### src/rtl/match_pkg.sv
// Shared types and widths for the keypoint-matcher frame scheduler.
// Holds the scheduler state encoding and the counter/score widths.
package match_pkg;

   typedef enum logic [1:0] {
      IDLE,
      COLLECT,
      FLUSH,
      WAIT_MATCH
   } sched_state_e;

   localparam int KP_CNT_W   = 12;
   localparam int DROP_CNT_W = 16;
   localparam int SCORE_W    = 8;

endpackage

### src/rtl/sat_counter.sv
// Saturating up-counter with synchronous clear (clear wins over inc).
// Ports: clk, rst (async, active-high), clr, inc, count[W-1:0].
module sat_counter #(
   parameter int W = 8
) (
   input  logic         clk,
   input  logic         rst,
   input  logic         clr,
   input  logic         inc,
   output logic [W-1:0] count
);

   always_ff @(posedge clk or posedge rst) begin
      if (rst) begin
         count <= '0;
      end else if (clr) begin
         count <= '0;
      end else if (inc && (count != {W{1'b1}})) begin
         count <= count + 1'b1;
      end
   end

endmodule

### src/rtl/match_frame_sched.sv
// Frame scheduler in front of the keypoint matcher: admits one frame at a
// time, filters/caps keypoints, frames the matcher with start/end pulses.
// Ports: i_clk, i_rst, i_cfg_score_min, i_frame_start/end, i_kp_valid,
//  i_kp_score, i_match_frame_end -> o_kp_valid, o_match_start/end, o_busy,
//  o_kp_count, o_kp_capped, o_frame_dropped, o_drop_count, o_timeout.
module match_frame_sched
   import match_pkg::*;
#(
   parameter int MAX_KEYS       = 500,
   parameter int FLUSH_CYCLES   = 128,
   parameter int TIMEOUT_CYCLES = 2**20
) (
   input  logic                  i_clk,
   input  logic                  i_rst,
   input  logic [SCORE_W-1:0]    i_cfg_score_min,
   input  logic                  i_frame_start,
   input  logic                  i_frame_end,
   input  logic                  i_kp_valid,
   input  logic [SCORE_W-1:0]    i_kp_score,
   input  logic                  i_match_frame_end,
   output logic                  o_kp_valid,
   output logic                  o_match_start,
   output logic                  o_match_end,
   output logic                  o_busy,
   output logic [KP_CNT_W-1:0]   o_kp_count,
   output logic [KP_CNT_W-1:0]   o_kp_capped,
   output logic                  o_frame_dropped,
   output logic [DROP_CNT_W-1:0] o_drop_count,
   output logic                  o_timeout
);

   localparam int FL_W =
      (FLUSH_CYCLES > 1) ? $clog2(FLUSH_CYCLES) : 1;
   localparam int TO_W =
      (TIMEOUT_CYCLES > 1) ? $clog2(TIMEOUT_CYCLES) : 1;
   localparam logic [FL_W-1:0] FL_LOAD = FL_W'(FLUSH_CYCLES - 1);
   localparam logic [TO_W-1:0] TO_LAST = TO_W'(TIMEOUT_CYCLES - 1);

   sched_state_e    state, state_n;
   logic [FL_W-1:0] fcnt, fcnt_n;
   logic [TO_W-1:0] tcnt, tcnt_n;
   logic            drop_mode, drop_mode_n;
   logic            mstart_n, mend_n, tout_n, dropped_n;
   logic            kp_clr;
   logic            kp_pass, kp_fwd, kp_cap;

   // Keypoints of a dropped frame must never leak through.
   assign kp_pass = (state == COLLECT) && !drop_mode && i_kp_valid &&
                    (i_kp_score >= i_cfg_score_min);
   assign kp_fwd  = kp_pass && (o_kp_count < KP_CNT_W'(MAX_KEYS));
   assign kp_cap  = kp_pass && !(o_kp_count < KP_CNT_W'(MAX_KEYS));

   always_comb begin
      state_n     = state;
      fcnt_n      = fcnt;
      tcnt_n      = tcnt;
      drop_mode_n = drop_mode;
      mstart_n    = 1'b0;
      mend_n      = 1'b0;
      tout_n      = 1'b0;
      dropped_n   = 1'b0;
      kp_clr      = 1'b0;
      if (i_frame_end) drop_mode_n = 1'b0;
      unique case (state)
         IDLE: begin
            if (i_frame_start) begin
               mstart_n    = 1'b1;
               kp_clr      = 1'b1;
               drop_mode_n = 1'b0;
               fcnt_n      = FL_LOAD;
               state_n     = i_frame_end ? FLUSH : COLLECT;
            end
         end
         COLLECT: begin
            if (i_frame_start) begin
               // Missing end: close current frame, reject the new one.
               dropped_n   = 1'b1;
               drop_mode_n = 1'b1;
               fcnt_n      = FL_LOAD;
               state_n     = FLUSH;
            end else if (i_frame_end) begin
               fcnt_n  = FL_LOAD;
               state_n = FLUSH;
            end
         end
         FLUSH: begin
            if (fcnt == '0) begin
               mend_n  = 1'b1;
               tcnt_n  = '0;
               state_n = WAIT_MATCH;
            end else begin
               fcnt_n = fcnt - 1'b1;
            end
            if (i_frame_start) begin
               dropped_n   = 1'b1;
               drop_mode_n = !i_frame_end;
            end
         end
         WAIT_MATCH: begin
            if (i_match_frame_end) begin
               state_n = IDLE;
            end else if (tcnt == TO_LAST) begin
               tout_n  = 1'b1;
               state_n = IDLE;
            end else begin
               tcnt_n = tcnt + 1'b1;
            end
            if (i_frame_start) begin
               dropped_n   = 1'b1;
               drop_mode_n = !i_frame_end;
            end
         end
         default: state_n = IDLE;
      endcase
   end

   always_ff @(posedge i_clk or posedge i_rst) begin
      if (i_rst) begin
         state           <= IDLE;
         fcnt            <= '0;
         tcnt            <= '0;
         drop_mode       <= 1'b0;
         o_kp_valid      <= 1'b0;
         o_match_start   <= 1'b0;
         o_match_end     <= 1'b0;
         o_busy          <= 1'b0;
         o_frame_dropped <= 1'b0;
         o_timeout       <= 1'b0;
      end else begin
         state           <= state_n;
         fcnt            <= fcnt_n;
         tcnt            <= tcnt_n;
         drop_mode       <= drop_mode_n;
         o_kp_valid      <= kp_fwd;
         o_match_start   <= mstart_n;
         o_match_end     <= mend_n;
         o_busy          <= (state_n != IDLE);
         o_frame_dropped <= dropped_n;
         o_timeout       <= tout_n;
      end
   end

   sat_counter #(.W(KP_CNT_W)) u_kp_count (
      .clk   (i_clk),
      .rst   (i_rst),
      .clr   (kp_clr),
      .inc   (kp_fwd),
      .count (o_kp_count)
   );

   sat_counter #(.W(KP_CNT_W)) u_kp_capped (
      .clk   (i_clk),
      .rst   (i_rst),
      .clr   (kp_clr),
      .inc   (kp_cap),
      .count (o_kp_capped)
   );

   sat_counter #(.W(DROP_CNT_W)) u_drop_count (
      .clk   (i_clk),
      .rst   (i_rst),
      .clr   (1'b0),
      .inc   (dropped_n),
      .count (o_drop_count)
   );

endmodule

### config.mk
export PLATFORM = asap7
export DESIGN_NAME = match_frame_sched
export DESIGN_NICKNAME = d
export VERILOG_FILES = /design/src/rtl/match_pkg.sv /design/src/rtl/sat_counter.sv /design/src/rtl/match_frame_sched.sv
export SDC_FILE = /design/constraint.sdc
export NUM_CORES = 1
export LEC_CHECK = 0
export CORE_ASPECT_RATIO = 1.2
export CORE_UTILIZATION = 40
export CORNER = BC
export CTS_CLUSTER_SIZE = 24
export DETAILED_ROUTE_END_ITERATION = 10
export DONT_BUFFER_PORTS = 1
export GPL_TIMING_DRIVEN = 1
export MAX_ROUTING_LAYER = M5
export PLACE_DENSITY = 0.56
export SKIP_CTS_REPAIR_TIMING = 1
export SYNTH_ARGS = -nofsm -noshare
export SYNTH_HDL_FRONTEND = slang
export SYNTH_HIERARCHICAL = 1
export SYNTH_MINIMUM_KEEP_SIZE = 0
export SYNTH_SLANG_ARGS = --single-unit
### constraint.sdc
# times in ps, capacitances in fF
create_clock -name i_clk -period 568 [get_ports i_clk]
set_clock_uncertainty 20 [all_clocks]
set_input_delay 113.6 -clock i_clk [delete_from_list [all_inputs] [get_ports i_clk]]
set_output_delay 113.6 -clock i_clk [all_outputs]
set_load 5 [all_outputs]
==> results of run 1 <==
==> report_power, final <==
part	switching (uW)	total (uW)	internal, uW
logic	81.1	142	61.3
registers	33.6	198	164
clock network	68.2	152	83.3
==> routing by layer <==
metal  share of wire (%)  vias to the layer above  track usage (%)  wire length [um]
M4                   6.5                       41            2.172                86
M6                     0                        0                -                 0
M2                    40                     2632            15.98               531
M3                    50                      185            14.67               660
M1                     -                     1718                -                 -
M5                   3.0                        0            2.408                39
M7                     0                        -                -                 0
==> through the flow <==
stage | setup WS [ps] | utilization (%) | instances | power, uW | hold WS, ps
after floorplan | 264.3 | - | 551 | 335.9 | 20.02
after detailed placement | 255.4 | 43.95 | 641 | 343.9 | 22.35
after CTS | 259.9 | 45.12 | 655 | 494.9 | 22.74
after global routing | 249.4 | 45.12 | 655 | 508.9 | 23.88
after global placement | 256.5 | 43.95 | 641 | 342.5 | 22.22
final | 257.0 | 45.12 | 655 | 491.9 | 22.24
==> registers in the layout, indices dropped and copies added (netlist names) <==
signal,count
o_match_start,1
o_busy,1
u_drop_count/count,16
tcnt,20
drop_mode,1
o_timeout,1
fcnt,7
o_frame_dropped,1
u_kp_capped/count,12
state,2
o_match_end,1
o_kp_valid,1
u_kp_count/count,12
==> logic make-up (layout without fill, tap and decap cells) <==
| logic type | count (synthesis) | count (layout) | share of synthesized area (%) |
|---|---|---|---|
| xor+xnor | 9 | 9 | 2.221 |
| buf+inv | 97 | 99 | 7.639 |
| compound gates | 123 | 123 | 21.36 |
| flops | 76 | 76 | 43.88 |
| simple gates | 167 | 167 | 24.56 |
| other cells | 5 | 79 | 0.3331 |
==> how the worst max path moves through the flow <==
stage | end | slack [ps] | cells after the start | from
global placement | u_kp_count/count[6] | 256 | 9 | i_kp_score[1]
floorplan | u_kp_count/count[6] | 264 | 9 | i_kp_score[3]
CTS | fcnt[3] | 260 | 7 | state[1]
detailed placement | u_kp_count/count[6] | 255 | 9 | i_kp_score[1]
global route | u_kp_count/count[5] | 249 | 8 | state[0]
finish | u_kp_count/count[3] | 257 | 8 | state[0]
==> Yosys cell counts (all sizes together) (3+ instances only) <==
| cell type | n |
|---|---|
| AO21 | 37 |
| AOI21 | 9 |
| AO221 | 3 |
| DFFASRHQN | 76 |
| OA31 | 3 |
| OR4 | 19 |
| OR3 | 22 |
| BUF | 12 |
| AND4 | 8 |
| OR2 | 25 |
| OAI21 | 21 |
| XNOR2 | 7 |
| INV | 85 |
| AND3 | 22 |
| OR5 | 10 |
| AND2 | 12 |
| TIEHI | 4 |
| NAND2 | 19 |
| AOI211 | 3 |
| AND5 | 5 |
| OA21 | 17 |
| AO32 | 5 |
| NOR3 | 4 |
| AOI22 | 7 |
| NOR2 | 19 |
| OA211 | 12 |
==> area by class of cell <==
class	count	area share (%)
Sequential cell	76	39.76
Clock buffer	14	2.575
Multi-Input combinational cell	299	43.62
Tie cell	79	4.769
Tap cell	102	4.105
Inverter	85	5.171
==> out/metrics.cfg, run 1 <==
[outcome]
outcome=complete, no violations

[timing]
hold_viol=0
setup_tns_ps=0
max_freq_mhz=3215
rsz0062_at_grt=false
tightestPinTransition_ps=232.4
finalSetupViolCount=0
slew_headroom_pct=27.36
finalCritPeriodShare_pct=54.76
drv_slew=0
fin_crit_ps=311.0

[worst_setup_path]
slowest_delay_ps=67
critPathSlowestCell=DFFASRHQNx1
cp_data_arrival_time_ps=324
crit_chain=INVx1 -> AND4x1 -> OA211x2 -> OR2x2 -> OA21x2 -> OA31x2 -> AO21x1 -> AND3x1
cp_top_family=compound AO/OA/AOI/OAI gates
r2r_cells=8
worstPathMaxFanout=9
startpoint_type=flop
rr_endpoint=u_kp_count/count[3]
path_class=flop to flop
crit_buf_inv=1
critPathCaptureType=flop
cp_data_required_time_ps=581
r2r_slack_ps=257
timing.rr.start=state[0]

[yosys]
yosys_warnings=35
syn-mean-instance-area_um2=0.1376
ys.flop_type=DFFASRHQNx1
ys_seq_area_share_pct=43.88
synthDistinctLibCells=43
synth.top_cell.area_share_pct=43.88
synthTopCellsByArea=DFFASRHQNx1 44%, INVx1 5.5%, AO21x1 4.9%, OAI21x1 3.7%, OR2x2 3.3%
yosysTopAreaCell=DFFASRHQNx1
syn_area_um2=65.65
synthArstFlopShare_pct=100.0
synthesis.instances=477
ys_ff_latch=76

[pwr]
ir_drop_v=0.001552
powerDensity_nw_per_um2=6788
leakagePower_uw=0.03350

[finish]
num-fill-cells=852
diodes=0
final_nets=572
multiInputGateArea_um2=31.61
syn_to_final_growth_pct=10.37
drive_gt1_share_pct=19.17
mostFrequentLayoutCell=INVx1
final_cell_mix=83 x INVx1, 76 x DFFASRHQNx1, 76 x TIEHIx1
seq_area_um2=28.81
fin_area_um2=72.46

[min_path]
hp-class=flop to flop
whs_endpoint=tcnt[11]
holdCritStartpoint=tcnt[11]
holdPathStages=1

[floorplanning]
row_count=51
placeableCoreArea_um2=160.6
dieArea_um2=219.6
initial_core_util_pct=40.88
io_pins=68
die_w_um=13.70
die_h_um=16.03

[clocking]
cts-root-buf=BUFx4
clock_path_buffers=2
clock_latency_ps=47
cts_made_buffers=9
htreeDepth=3
cts_tree=built
numClockSinks=76
clk_pin_slew_worst_paths_ps=18

[global_routing]
grt.overflow.total=0
first_global_vias=4170
grtUsageTotal_pct=9.403
grt_max_degree=37
grt_pass1_wl_mm=2.072

[place]
placed_cell_area_um2=70.60
dp_hpwl_um=972.5
port_buffers=0
gp_congestion=0.5953

[routing]
ant_nets=0
vias=4576
dr.first_iter.drc_count=90
wl_per_cell_um=2.011
drt-vias-per-instance=6.986
drc=0
wirelength_mm=1.317
dr.pass1.iters=4

[flow_run]
max_cap_viol_count=0

No activity file was read; power rests on OpenSTA's default activity.
==> run 2, diff against run 1 <==
==> constraint.sdc (replaced) <==
# times in ps, capacitances in fF
create_clock -name i_clk -period 310 [get_ports i_clk]
set_clock_uncertainty 20 [all_clocks]
set_input_delay 62 -clock i_clk [delete_from_list [all_inputs] [get_ports i_clk]]
set_output_delay 62 -clock i_clk [all_outputs]
set_load 5 [all_outputs]
==> run 2 against run 1 <==
Die area unchanged. Design area up 2.0%. Non-clock buffer count grew 16. Total power increased by 86%. Worst setup slack lost 220 ps. Sequential share of layout area is 0.79 points lower. Sequential power rose by 79%. Flip-flop and latch count is the same.
==> out/metrics.cfg, run 2 (synthesized netlist as in run 1, its figures left out) <==
[routing]
ant_nets=0  ; unchanged
wl_per_cell_um=1.958  ; -2.6%
drc=0  ; unchanged
dr.pass1.iters=4  ; unchanged
drt-vias-per-instance=6.840  ; -2.1%
vias=4603  ; +0.59%
dr.first_iter.drc_count=113  ; +26%
wirelength_mm=1.318  ; about the same

[worst_setup_path]
slowest_delay_ps=68  ; about the same
timing.rr.start=state[1]
crit_chain=AND4x1 -> OA211x2 -> OR2x2 -> OA21x2 -> INVx1 -> OR2x2 -> OR5x1 -> OAI21x1
cp_data_arrival_time_ps=286  ; -38 ps
path_class=flop to flop
crit_buf_inv=1  ; unchanged
startpoint=state[1]
worstPathMaxFanout=9  ; unchanged
critPathSlowestCell=DFFASRHQNx1
critPathCaptureType=flop
cp_top_family=simple AND/OR/NAND/NOR gates
startpoint_type=flop
cp_data_required_time_ps=324  ; -257 ps
crit_top_cell=OR2x2

[pwr]
finalPower_uw=916.3  ; +86%
ir_drop_v=0.003097  ; +100%
powerDensity_nw_per_um2=12390  ; +83%
leakagePower_uw=0.03512  ; +4.8%

[timing]
setup_tns_ps=0  ; unchanged
drv_slew=0  ; unchanged
slew_headroom_pct=67.68  ; +40 points
fin_crit_ps=272.2  ; -38.84 ps
rsz0062_at_grt=false
finalSetupViolCount=0  ; unchanged
max_freq_mhz=3674  ; +14%
finalCritPeriodShare_pct=87.81  ; +33 points
tightestPinTransition_ps=103.4  ; -129.0 ps
whs_ps=4.842  ; -17.40 ps
hold_viol=0  ; unchanged

[floorplanning]
io_pins=68  ; unchanged
dieArea_um2=219.6  ; unchanged
placeableCoreArea_um2=160.6  ; unchanged
initial_core_util_pct=40.88  ; unchanged
die_w_um=13.70  ; unchanged
die_h_um=16.03  ; unchanged
row_count=51  ; unchanged

[global_routing]
grt_pass1_wl_mm=2.058  ; -0.68%
first_global_vias=4134  ; -0.86%
grt.overflow.total=0  ; unchanged
grtUsageTotal_pct=9.434  ; +0.031 points
grt_max_degree=35  ; -5.4%

[finish]
diodes=0  ; unchanged
top_register=tcnt
syn_to_final_growth_pct=12.61
reg_top3=tcnt x20, u_drop_count/count x16
final_cell_mix=83 x INVx1, 76 x DFFASRHQNx1, 76 x TIEHIx1
final_nets=588  ; +2.8%
mostFrequentLayoutCell=INVx1
drive_gt1_share_pct=21.72  ; +2.5 points
largest_reg_flops=20  ; unchanged

[place]
port_buffers=0  ; unchanged
dp_hpwl_um=979.3  ; +0.70%
gp_congestion=0.6028  ; +1.3%

[clocking]
cts_tree=built
htreeDepth=3  ; unchanged
cts-root-buf=BUFx4
cts_made_buffers=9  ; unchanged
clock_latency_ps=48  ; about the same
clk_pin_slew_worst_paths_ps=18  ; about the same
numClockSinks=76  ; unchanged
clock_path_buffers=2  ; unchanged

[outcome]
outcome=complete, no violations

[min_path]
hp-class=input pin to async pin

[flow_run]
max_cap_viol_count=0  ; unchanged

[run 2: cell count changes in the layout (fill, tap and decap cells not counted), sizes merged]
cell,change
BUF,+16
INV,+2
[run 2: area by class of cell]
| class | instances | area, um^2 |
|---|---|---|
| Fill cell | 847 | 86.68 |
| Multi-Input combinational cell | 299 | 31.61 |
| Sequential cell | 76 | 28.81 |
| Inverter | 85 | 3.747 |
| Tie cell | 79 | 3.455 |
| Tap cell | 102 | 2.974 |
| Clock buffer | 14 | 1.852 |
| Timing Repair Buffer | 16 | 1.327 |
| Clock inverter | 2 | 0.1604 |
[run 2: path summary, 6_finish.rpt]
kind                       slack, ps                      to  cells after the start
max                               38     u_kp_count/count[6]                      8
min                                5  u_drop_count/count[14]                      1
max reg2reg                       38     u_kp_count/count[6]                      8
min reg2reg                       23                tcnt[11]                      1
max in group asynchronous        220                 tcnt[5]                      3
min in group i_clk                11                 fcnt[6]                      3
[run 2: per-stage QoR]
stage	util, %	worst slack (ps)	std cells	instance area [um^2]
floorplan	-	37.77	551	68.89
global placement	44.55	44.24	652	71.56
detailed placement	44.55	41.45	652	71.56
CTS	45.81	38.03	668	73.57
global route	46.03	31.07	673	73.94
finish	46.03	37.80	673	73.94
[run 2: metal layers]
metal | global-route usage, % | vias to the layer above | wire length (um)
M5 | 2.130 | 0 | 35
M6 | - | 0 | 0
M7 | - | - | 0
M3 | 14.47 | 208 | 648
M2 | 16.31 | 2601 | 540
M1 | - | 1751 | -
M4 | 2.492 | 43 | 94
[run 2: power by group]
group          total [uW]  leakage (uW)  switching, uW  internal, uW
clock network         284       0.00164            132           152
registers             354       0.00789           53.2           301
logic                 278        0.0256            158           121
[run 2: worst register-to-register path: stages, from the launching register on]
cell	delay (ps)
DFFASRHQNx1	68
AND4x1	36
OA211x2	22
OR2x2	15
OA21x2	23
INVx1	11
OR2x2	20
OR5x1	36
OAI21x1	7
